File: config.mk
export PLATFORM = ihp-sg13g2
export DESIGN_NAME = i16_coef_loader
export DESIGN_NICKNAME = d
export VERILOG_FILES = /design/src/rtl/i16_coef_loader_pkg.sv /design/src/rtl/i16_coef_bank.sv /design/src/rtl/i16_coef_loader.sv
export SDC_FILE = /design/constraint.sdc
export NUM_CORES = 1
export LEC_CHECK = 0
export BUFFER_PORTS_ARGS = -buffer_cell sg13g2_buf_1
export CORE_MARGIN = 20
export CORE_UTILIZATION = 31
export CTS_CLUSTER_SIZE = 5
export DETAILED_ROUTE_END_ITERATION = 12
export GPL_TIMING_DRIVEN = 0
export PLACE_DENSITY = 0.54
export SYNTH_ARGS = -nofsm -noshare
export SYNTH_HDL_FRONTEND = slang
export SYNTH_SLANG_ARGS = --single-unit
File: constraint.sdc
create_clock -name clk -period 4.9 [get_ports clk]
set_input_delay 0.98 -clock clk [delete_from_list [all_inputs] [get_ports clk]]
set_output_delay 0.98 -clock clk [all_outputs]
set_load 0.1 [all_outputs]
File: src/rtl/i16_coef_loader_pkg.sv
// Shared constants and types for the biquad coefficient loader:
// coefficient addresses, pass-through reset values and FSM encoding.
package i16_coef_loader_pkg;

  localparam int COEF_NUM = 5;

  localparam logic [2:0] COEF_B0 = 3'd0;
  localparam logic [2:0] COEF_B1 = 3'd1;
  localparam logic [2:0] COEF_B2 = 3'd2;
  localparam logic [2:0] COEF_A1 = 3'd3;
  localparam logic [2:0] COEF_A2 = 3'd4;

  // Pass-through filter: b_0 = 1.0 in Q2.14, everything else zero.
  localparam logic [15:0] RST_B0 = 16'h4000;
  localparam logic [15:0] RST_B1 = 16'h0000;
  localparam logic [15:0] RST_B2 = 16'h0000;
  localparam logic [15:0] RST_A1 = 16'h0000;
  localparam logic [15:0] RST_A2 = 16'h0000;

  typedef logic [COEF_NUM-1:0][15:0] coef_bank_t;

  localparam coef_bank_t COEF_RESET = {RST_A2, RST_A1, RST_B2, RST_B1, RST_B0};

  typedef enum logic [1:0] {
    ST_IDLE  = 2'd0,
    ST_ARMED = 2'd1,
    ST_SWAP  = 2'd2
  } state_e;

  // True when the address selects one of the five coefficients.
  function automatic logic addr_legal(input logic [2:0] addr);
    return (addr <= COEF_A2);
  endfunction

endpackage

File: src/rtl/i16_coef_bank.sv
// Five-entry 16-bit coefficient register bank with a single-entry write
// port and a whole-bank parallel load. Parallel load has priority.
module i16_coef_bank
  import i16_coef_loader_pkg::*;
(
  input  logic        clk,
  input  logic        rst,
  input  logic        we,
  input  logic [2:0]  waddr,
  input  logic [15:0] wdata,
  input  logic        load,
  input  coef_bank_t  load_data,
  output coef_bank_t  regs
);

  coef_bank_t regs_q;
  coef_bank_t regs_d;

  // Next bank contents: full load, single legal write, or hold.
  always_comb begin
    regs_d = regs_q;
    if (load) begin
      regs_d = load_data;
    end else if (we && addr_legal(waddr)) begin
      for (int i = 0; i < COEF_NUM; i++) begin
        if (waddr == 3'(i)) begin
          regs_d[i] = wdata;
        end else begin
          regs_d[i] = regs_q[i];
        end
      end
    end else begin
      regs_d = regs_q;
    end
  end

  // Bank storage, reset to the pass-through coefficient set.
  always_ff @(posedge clk or posedge rst) begin
    if (rst) begin
      regs_q <= COEF_RESET;
    end else begin
      regs_q <= regs_d;
    end
  end

  assign regs = regs_q;

endmodule

File: src/rtl/i16_coef_loader.sv
// Double-buffered biquad coefficient loader. The host fills a shadow bank;
// a commit arms a swap that copies shadow to active on the next sample
// boundary, so the filter never sees a half-updated coefficient set.
module i16_coef_loader
  import i16_coef_loader_pkg::*;
(
  input  logic               clk,
  input  logic               rst,
  input  logic               wr_valid,
  output logic               wr_ready,
  input  logic [2:0]         wr_addr,
  input  logic [15:0]        wr_data,
  input  logic               commit,
  input  logic               sample_en,
  output logic signed [15:0] b_0,
  output logic signed [15:0] b_1,
  output logic signed [15:0] b_2,
  output logic signed [15:0] a_1,
  output logic signed [15:0] a_2,
  output logic               pending,
  output logic               swap_done,
  output logic               addr_err
);

  state_e     state_q;
  state_e     state_d;
  logic       wr_ready_q;
  logic       wr_ready_d;
  logic       pending_q;
  logic       pending_d;
  logic       swap_done_q;
  logic       swap_done_d;
  logic       addr_err_q;
  logic       addr_err_d;
  logic       wr_fire_s;
  logic       swap_go_s;
  coef_bank_t shadow_regs;
  coef_bank_t active_regs;

  // Handshake and swap qualification; a swap needs ARMED, which is only
  // reached on the edge after COMMIT, so a coincident strobe cannot fire.
  always_comb begin
    wr_fire_s  = wr_valid & wr_ready_q;
    swap_go_s  = (state_q == ST_ARMED) & sample_en;
    addr_err_d = wr_fire_s & ~addr_legal(wr_addr);
  end

  // Next-state logic and the registered status outputs derived from it.
  always_comb begin
    state_d = state_q;
    case (state_q)
      ST_IDLE: begin
        if (commit) begin
          state_d = ST_ARMED;
        end else begin
          state_d = ST_IDLE;
        end
      end
      ST_ARMED: begin
        if (sample_en) begin
          state_d = ST_SWAP;
        end else begin
          state_d = ST_ARMED;
        end
      end
      ST_SWAP: begin
        state_d = ST_IDLE;
      end
      default: begin
        state_d = ST_IDLE;
      end
    endcase
    wr_ready_d  = (state_d == ST_IDLE);
    pending_d   = (state_d == ST_ARMED);
    swap_done_d = swap_go_s;
  end

  // Control FSM state and registered status outputs.
  always_ff @(posedge clk or posedge rst) begin
    if (rst) begin
      state_q     <= ST_IDLE;
      wr_ready_q  <= 1'b0;
      pending_q   <= 1'b0;
      swap_done_q <= 1'b0;
      addr_err_q  <= 1'b0;
    end else begin
      state_q     <= state_d;
      wr_ready_q  <= wr_ready_d;
      pending_q   <= pending_d;
      swap_done_q <= swap_done_d;
      addr_err_q  <= addr_err_d;
    end
  end

  i16_coef_bank u_shadow (
    .clk       (clk),
    .rst       (rst),
    .we        (wr_fire_s),
    .waddr     (wr_addr),
    .wdata     (wr_data),
    .load      (1'b0),
    .load_data ({COEF_NUM{16'h0000}}),
    .regs      (shadow_regs)
  );

  i16_coef_bank u_active (
    .clk       (clk),
    .rst       (rst),
    .we        (1'b0),
    .waddr     (3'd0),
    .wdata     (16'h0000),
    .load      (swap_go_s),
    .load_data (shadow_regs),
    .regs      (active_regs)
  );

  assign b_0       = active_regs[COEF_B0];
  assign b_1       = active_regs[COEF_B1];
  assign b_2       = active_regs[COEF_B2];
  assign a_1       = active_regs[COEF_A1];
  assign a_2       = active_regs[COEF_A2];
  assign wr_ready  = wr_ready_q;
  assign pending   = pending_q;
  assign swap_done = swap_done_q;
  assign addr_err  = addr_err_q;

endmodule

# == Word level (Yosys, flattened, before mapping) ==
# Index checks and enable logic that the tools add are counted.
# Widths: inputs -> output; s select.
# op_classes
n_mux,3
magnitude_cmp,1
eq_ne,6
n_reduce_logical,9
bitwise,4
# op_table
op,count
$reduce_and 2->1,5
$eq 3x2->1 const B,2
$eq 2x1->1 const B,2
$logic_not 2->1,2
$pmux 2 s2,1
$and 1x1->1,3
$eq 3x1->1 const B,1
$eq 3x3->1 const B,1
$le 3x3->1 const B,1
$logic_not 3->1,1
$mux 2,1
$logic_and 1x1->1,1
$mux 1,1
$not 1->1,1
# totals
ff_bits,166
word_cells,38
output_inout_bits,84

# == Depth between registers and ports, before layout ==
# Gate-level depths: netlist of the first run.
# logic_depth
depth_word,3
mapped_depth,5
mapped_depth_nobuf,3

# == Modules after synthesis ==
# A second synthesis of the first run with hierarchy kept.
# unflattened
cells_unflattened,697
area_unflattened_um2,14586.0
# by_module_without_submodules
module,area_per_inst_um2,cells_per_inst,instances
i16_coef_bank,7145.1,341,2
i16_coef_loader,295.7,15,1

# == Worst setup path after synthesis of the first run ==
# No wires, ideal clock.
# synth_timing
path_type,input port to flip-flop
start,in wr_valid
end,reg u_shadow.regs_q (netlist bit u_shadow.regs[0])
arrival_ns,1.708
t_required_ns,4.778
path_buffers,1
path_slack_ns,3.070
path_stages,4
path_cell_list,nand2_2 -> nor4_2 -> buf_8 -> mux2_1
# synth_between
elab_chain_len,3
# synth_lines
item,line,rtl
from (decl),i16_coef_loader.sv:9,"input logic wr_valid,"
$and 1x1->1,i16_coef_loader.sv:43,wr_fire_s = wr_valid & wr_ready_q;
$logic_and 1x1->1,i16_coef_bank.sv:24,end else if (we && addr_legal(waddr)) begin
$reduce_and 2->1 (no line),-,
to (signal assigned),i16_coef_bank.sv:42,regs_q <= regs_d;
to (decl),i16_coef_bank.sv:16,coef_bank_t regs_q;
# No other way between the ends.
# A chain may end at the register's enable or synchronous reset.

# == Worst setup path after layout of the first run ==
# layout_timing
start,in wr_addr[2]
end,reg u_shadow.regs_q (netlist bit u_shadow.regs[66])
# layout_between
elab_chain_len,3
word_cells_on_any_way,4
# layout_lines
item,line,rtl
from (decl),i16_coef_loader.sv:11,"input logic [2:0] wr_addr,"
$le 3x3->1,i16_coef_loader_pkg.sv:32,return (addr <= COEF_A2);
$logic_and 1x1->1,i16_coef_bank.sv:24,
$reduce_and 2->1 (no line) (*),-,
# Every way passes the cells marked *; elsewhere a longest branch is shown, timed or not.

==> flow_summary.json, run 1 <==
{
  "run_status": "finished, violations left",
  "violations_in_the_final_reports": "fanout limit",
  "clk_root_buffer_cell": "buf_8",
  "detailedRoute.firstIterationViolations": 66,
  "worst_hold_path_type": "flop to flop",
  "fin_ws_ps": 2790,
  "cts-resized-gates": 0,
  "die_h_um": 231,
  "via_count": 3429,
  "syn_inst": 357,
  "routedWlPerCell_um": 40.6,
  "setup_viol_count_final": 0,
  "critPathMostFrequentCell": "buf_1",
  "wirelength_metal2_um": 11300,
  "rows": 49,
  "firstDrtPassIters": 4,
  "critical_path_peak_fanout": 8,
  "grt_util_metal3_pct": 10.4,
  "average_footprint_of_a_synthesized_cell_um2": 31.7,
  "drive_above_1_share_pct": 13.1,
  "synth_xor_area_share_pct": 0,
  "timing.final.hold_violations": 0,
  "max-cap-violations": 0,
  "cts.clk_slew.worst_paths_ps": 20,
  "crit_required_ps": 5150,
  "slew_violations": 0,
  "postCtsHoldBufs": 0,
  "dpl_worst_slack_ps": 2320,
  "synth_warnings": 1,
  "gp_congestion": 0.535,
  "static-leakage-power_nw": 1440,
  "netlist_area_um2": 11300,
  "min-delay-start": "u_active.regs[54]",
  "post_synth_and_or_nand_nor_area_fraction_pct": 1.38,
  "critical-path-max-stage-delay_ps": 470,
  "drv_fanout": 1,
  "initial_core_util_pct": 32.1,
  "regToRegStartpoint": "wr_ready",
  "rsz_0062_raised_after_global_routing": "no",
  "drcViolationCount": 0,
  "netlist.area_leader.share_pct": 71.0,
  "die_x_um": 231,
  "dp_hpwl_um": 17400,
  "io_buffers": 107,
  "synthToLayoutAreaGrowth_pct": 23.0,
  "tritoncts": "built",
  "final_min_period_over_clock_period_pct": 43.1,
  "core_um2": 35300,
  "fin_skew_ps": 4.61,
  "fin_util_pct": 39.5,
  "synth_nets": 381,
  "floorplan.die_area_um2": 53400,
  "worst_skew_pair.late_latency_ps": 370,
  "critical_path.slowest_cell": "nor4_2",
  "htree_num_levels": 5,
  "layout.cells.most_common": "dfrbpq_1",
  "synthDominantAreaCellType": "dfrbpq_1",
  "use_metal2_pct": 13.1,
  "tritoncts.num_buffers": 49,
  "criticalPathCategory": "primary input to flop",
  "worst_pin_slew_ps": 634,
  "largest_net_degree_at_the_start_of_global_routing": 17,
  "vias_in_the_first_global_route": 4037,
  "synth_comb_area_leader": "multiplexers",
  "cp_data_arrival_time_ps": 2360,
  "startpoint_type": "primary input",
  "ys_top_cells_by_area": "dfrbpq_1 (71%), mux2_1 (24%), mux2_2 (2.1%)",
  "ant_nets": 0,
  "timing.critical_path.to_type": "flop",
  "peak_clock_frequency_supported_by_timing_ghz": 0.474,
  "worstPathCellList": "buf_1 -> inv_2 -> nor4_2 -> buf_8 -> buf_1 -> mux2_1",
  "irDropWorstVdd_mv": 4.57,
  "place_inst": 506,
  "final.min_clock_period_ps": 2110,
  "synth.distinct_cells": 19,
  "finish.cell_count_without_fillers": 559,
  "critical_path.startpoint": "wr_addr[2]",
  "grt-busiest-layer": "Metal2",
  "via_count_normalized_by_instance_count": 6.13,
  "reg2reg_setup_slack_ps": 3270,
  "clk_path_buf_depth": 3,
  "nNetsFinal": 581,
  "total_routing_resource_utilization_after_global_routing_pct": 5.80,
  "tap_cells": 0,
  "antenna_found_initial": 0,
  "io-pin-count": 108,
  "layout_common_cells": "dfrbpq_1 (164), buf_1 (158), mux2_1 (148)",
  "drt-total-wl_um": 22700,
  "metal4WireLength_um": 15,
  "timing.max_slew.rel_slack_pct": 74.7,
  "antenna_cells": 0,
  "number_of_post_cts_setup_repair_buffers": 0,
  "grt_first_pass_wirelength_um": 33400,
  "post_synth_mux_area_share_pct": 25.8,
  "ys_ff_latch": 164,
  "cts_sinks": 164,
  "metal3WireLength_um": 11300,
  "globalRoutemetal4Util_pct": 0,
  "pwrdens_nw_per_um2": 432,
  "grt-ovfl-total": 0,
  "synth-compound-area-share_pct": 0.0801,
  "sequential_area_share_after_synthesis_pct": 71.0
}
==> per-layer routing <==
metal   part of all wire (%)  vias to the layer above
Metal1                     -                     1815
Metal5                     0                        -
Metal2                    50                     1608
Metal3                    50                        6
Metal4                 0.066                        0
==> critical path, delay by kind of cell <==
family | cells | cell delay [ps]
muxes | 1 | 240
buffers and inverters | 4 | 650
and+or+nand+nor | 1 | 470
==> flip-flops by register name, indices dropped and copies added (netlist names) <==
register	flops
state_q	2
u_shadow.regs	80
addr_err	1
wr_ready	1
u_active.regs	80
==> worst paths after layout <==
kind | end | depth (start not counted)
max | u_shadow.regs[66] | 6
min | u_active.regs[54] | 1
max reg2reg | u_shadow.regs[9] | 5
min reg2reg | u_active.regs[54] | 1
max in group asynchronous | u_shadow.regs[23] | 6
min in group asynchronous | u_shadow.regs[74] | 4
==> Yosys cell counts, drive strengths merged <==
cell type and n:
mux2 160, nor2 3, nor2b 1, inv 5
nor3 3, nand3 1, nand2 2, dfrbpq 164
nand2b 1, nor4 2, o21ai 1, buf 14
==> where the power goes <==
group | internal, W | total, W | switching (W)
sequential | 0.00265 | 0.00285 | 0.000199
combinational | 0.000463 | 0.00176 | 0.00130
clock | 0.000970 | 0.00140 | 0.000433
==> cells by family after synthesis <==
logic type,count (synthesis)
AOI/OAI and AO/OA,1
buffers and inverters,19
DFF,164
muxes,160
and+or+nand+nor,13
==> layout make-up <==
cell class	count	area, um2
Fill cell	2084	21400
Sequential cell	164	8030
Multi-Input combinational cell	174	3090
Clock buffer	49	1500
Timing Repair Buffer	149	1080
Buffer	14	169
Inverter	5	29.0
Clock inverter	4	21.8
==> through the flow <==
stage / area, um2 / total power, W / setup TNS, ps / hold slack [ps]
after floorplan: 11300 / 0.00432 / 0 / 299
after global placement: 12100 / 0.00465 / -6800 / 303
after detailed placement: 12400 / 0.00466 / 0 / 305
after CTS: 13900 / 0.00607 / 0 / 314
after global routing: 13900 / 0.00624 / 0 / 321
final: 13900 / 0.00602 / 0 / 311
No activity file was read; power rests on OpenSTA's default activity.
==> run 2: changes to the inputs <==
--- a/config.mk
+++ b/config.mk
@@ -5,13 +5,14 @@
 export SDC_FILE = /design/constraint.sdc
 export NUM_CORES = 1
 export LEC_CHECK = 0
+export ABC_AREA = 1
 export BUFFER_PORTS_ARGS = -buffer_cell sg13g2_buf_1
 export CORE_MARGIN = 20
 export CORE_UTILIZATION = 31
 export CTS_CLUSTER_SIZE = 5
 export DETAILED_ROUTE_END_ITERATION = 12
 export GPL_TIMING_DRIVEN = 0
-export PLACE_DENSITY = 0.54
+export PLACE_DENSITY = 0.55
 export SYNTH_ARGS = -nofsm -noshare
 export SYNTH_HDL_FRONTEND = slang
 export SYNTH_SLANG_ARGS = --single-unit
==> constraint.sdc (replaced) <==
create_clock -name clk -period 1.8 [get_ports clk]
set_input_delay 0.36 -clock clk [delete_from_list [all_inputs] [get_ports clk]]
set_output_delay 0.36 -clock clk [all_outputs]
set_load 0.1 [all_outputs]
==> run 2 against run 1 <==
Against the previous run: the flow still finishes with violations (fanout limit); non-clock buffer count is 59 higher; flip-flop and latch count stayed put; via count is 56% higher; core utilization is 0.76 points lower; global-route usage is 1.1 points higher; final cell count is 68% higher; sequential share of layout area is 4.7 points lower; critical path depth is 2 higher; first-iteration DRC count grew to 3.0 times the previous value.
==> flow_summary.json, run 2 <==
{
  "ys_top_cells_by_area": "dfrbpq_1 (65%), nand2_1 (14%), o21ai_1 (5.9%)",
  "via_count_normalized_by_instance_count": 5.69,
  "final_min_period_over_clock_period_pct": 80.8,
  "final.min_clock_period_ps": 1450,
  "worstPathCellList": "inv_1 -> nand3_1 -> buf_2 -> buf_2 -> buf_1 -> buf_2 -> buf_1 -> o21ai_1",
  "criticalPathCategory": "flop to flop",
  "pwrdens_nw_per_um2": 1020,
  "critical_path_peak_fanout": 8,
  "min-delay-start": "commit",
  "irDropWorstVdd_mv": 17.8,
  "drv_fanout": 1,
  "netlist_area_um2": 12300,
  "max-cap-violations": 0,
  "sequential_area_share_after_synthesis_pct": 65.1,
  "drcViolationCount": 0,
  "dpl_worst_slack_ps": 85.7,
  "ys_ff_latch": 164,
  "count_of_buffer_and_inverter_cells_on_the_critical_path": 6,
  "hold_slack_ps": 151,
  "rsz_0062_raised_after_global_routing": "no",
  "critPathMostFrequentCell": "buf_2",
  "tritoncts.num_buffers": 49,
  "layout_common_cells": "nand2_1 (230), buf_1 (195), dfrbpq_1 (164)",
  "crit_required_ps": 2030,
  "critical_path.top_delay_family": "buffers and inverters",
  "via_count": 5353,
  "cp_data_arrival_time_ps": 1680,
  "setup_total_negative_slack_ps": 0,
  "layout.cells.most_common": "nand2_1",
  "metal3WireLength_um": 13600,
  "postCtsHoldBufs": 0,
  "tritoncts": "built",
  "startpoint_type": "flop",
  "total_power_w": 0.0154,
  "rows": 52,
  "timing.final.hold_violations": 0,
  "drive_above_1_share_pct": 9.99,
  "ys.flop_type": "dfrbpq_1",
  "initial_core_util_pct": 31.5,
  "critical_path.startpoint": "state_q[1]",
  "die_x_um": 240,
  "antenna_cells": 0,
  "firstDrtPassIters": 4,
  "static-leakage-power_nw": 1580,
  "floorplan.die_area_um2": 57400,
  "io_buffers": 106,
  "clk_path_buf_depth": 3,
  "synthDominantAreaCellType": "dfrbpq_1",
  "critical_path.slowest_cell": "buf_1",
  "io-pin-count": 108,
  "worst_pin_slew_ps": 470,
  "timing.max_slew.rel_slack_pct": 81.3,
  "vias_in_the_first_global_route": 5835,
  "violations_in_the_final_reports": "fanout limit",
  "synth_warnings": 1,
  "synth_nets": 736,
  "worst_skew_pair.late_latency_ps": 380,
  "detailedRoute.firstIterationViolations": 199,
  "number_of_post_cts_setup_repair_buffers": 0,
  "die_h_um": 240,
  "core_um2": 39200,
  "synth_most_common_cell": "nand2_1",
  "gp_congestion": 0.512,
  "slew_violations": 0,
  "wirelength_metal2_um": 15300,
  "total_routing_resource_utilization_after_global_routing_pct": 6.92,
  "drt-total-wl_um": 29400,
  "metal4WireLength_um": 464,
  "regToRegStartpoint": "state_q[1]",
  "fin_ws_ps": 345,
  "syn_inst": 712,
  "timing.critical_path.to_type": "flop",
  "routedWlPerCell_um": 31.2,
  "cts_sinks": 164,
  "synth_top_cells_by_count": "nand2_1 (230), dfrbpq_1 (164), inv_1 (85)",
  "synthToLayoutAreaGrowth_pct": 22.7,
  "synth.distinct_cells": 15,
  "antenna_found_initial": 0,
  "final.fill_count": 2450,
  "fin_skew_ps": 17.2,
  "nNetsFinal": 963,
  "final-seq-area_um2": 8030,
  "run_status": "finished, violations left",
  "grt-ovfl-total": 0,
  "grt_first_pass_wirelength_um": 43900,
  "ant_nets": 0,
  "tap_cells": 0,
  "peak_clock_frequency_supported_by_timing_ghz": 0.687,
  "setup_viol_count_final": 0,
  "critical-path-max-stage-delay_ps": 200,
  "multiInputGateArea_um2": 3430,
  "cts.clk_slew.worst_paths_ps": 30,
  "worst_hold_path_type": "primary input to flop",
  "clk_root_buffer_cell": "buf_8",
  "average_footprint_of_a_synthesized_cell_um2": 17.3,
  "largest_net_degree_at_the_start_of_global_routing": 17,
  "cts-resized-gates": 0,
  "netlist.area_leader.share_pct": 65.1,
  "htree_num_levels": 5,
  "dp_hpwl_um": 22600
}
[run 2: logic make-up after synthesis]
family                 Yosys count  synth area share, %
DFF                            164                 65.1
and+or+nand+nor                333                 21.7
buffers and inverters          133                 7.19
AOI/OAI and AO/OA               82                 6.02
[run 2: layout make-up]
class	count	share of cell area [%]
buffer	46	2.71
inverter	87	3.18
multi-input combinational	415	22.6
timing repair buffer	176	8.43
clock inverter	4	0.144
sequential	164	53.0
clock buffer	49	9.92
[run 2: path summary, 6_finish.rpt]
kind,to,slack [ps],cells after the start
worst min-delay path,wr_ready,150,2
max in group asynchronous,u_active.regs[21],600,6
worst max register to register,u_active.regs[46],350,8
min in group asynchronous,u_shadow.regs[69],370,3
worst min register to register,u_active.regs[37],280,2
worst max-delay path,u_active.regs[46],350,8
[run 2: power breakdown]
part           internal, W  switching (W)
combinational     0.000761        0.00340
clock              0.00264        0.00119
sequential         0.00695       0.000438
[run 2: routing by layer]
layer | global-route usage (%) | part of all wire [%]
Metal2 | 16.8 | 52
Metal3 | 11.5 | 46
Metal4 | 0 | 1.6
Metal5 | 0 | 0.051
[run 2: through the flow]
| step | cell area (um2) | util, % | cells |
|---|---|---|---|
| floorplan | 12400 | - | 712 |
| global placement | 13100 | 33.5 | 818 |
| detailed placement | 13600 | 34.8 | 888 |
| CTS | 15200 | 38.7 | 941 |
| global route | 15200 | 38.7 | 941 |
| finish | 15200 | 38.7 | 941 |
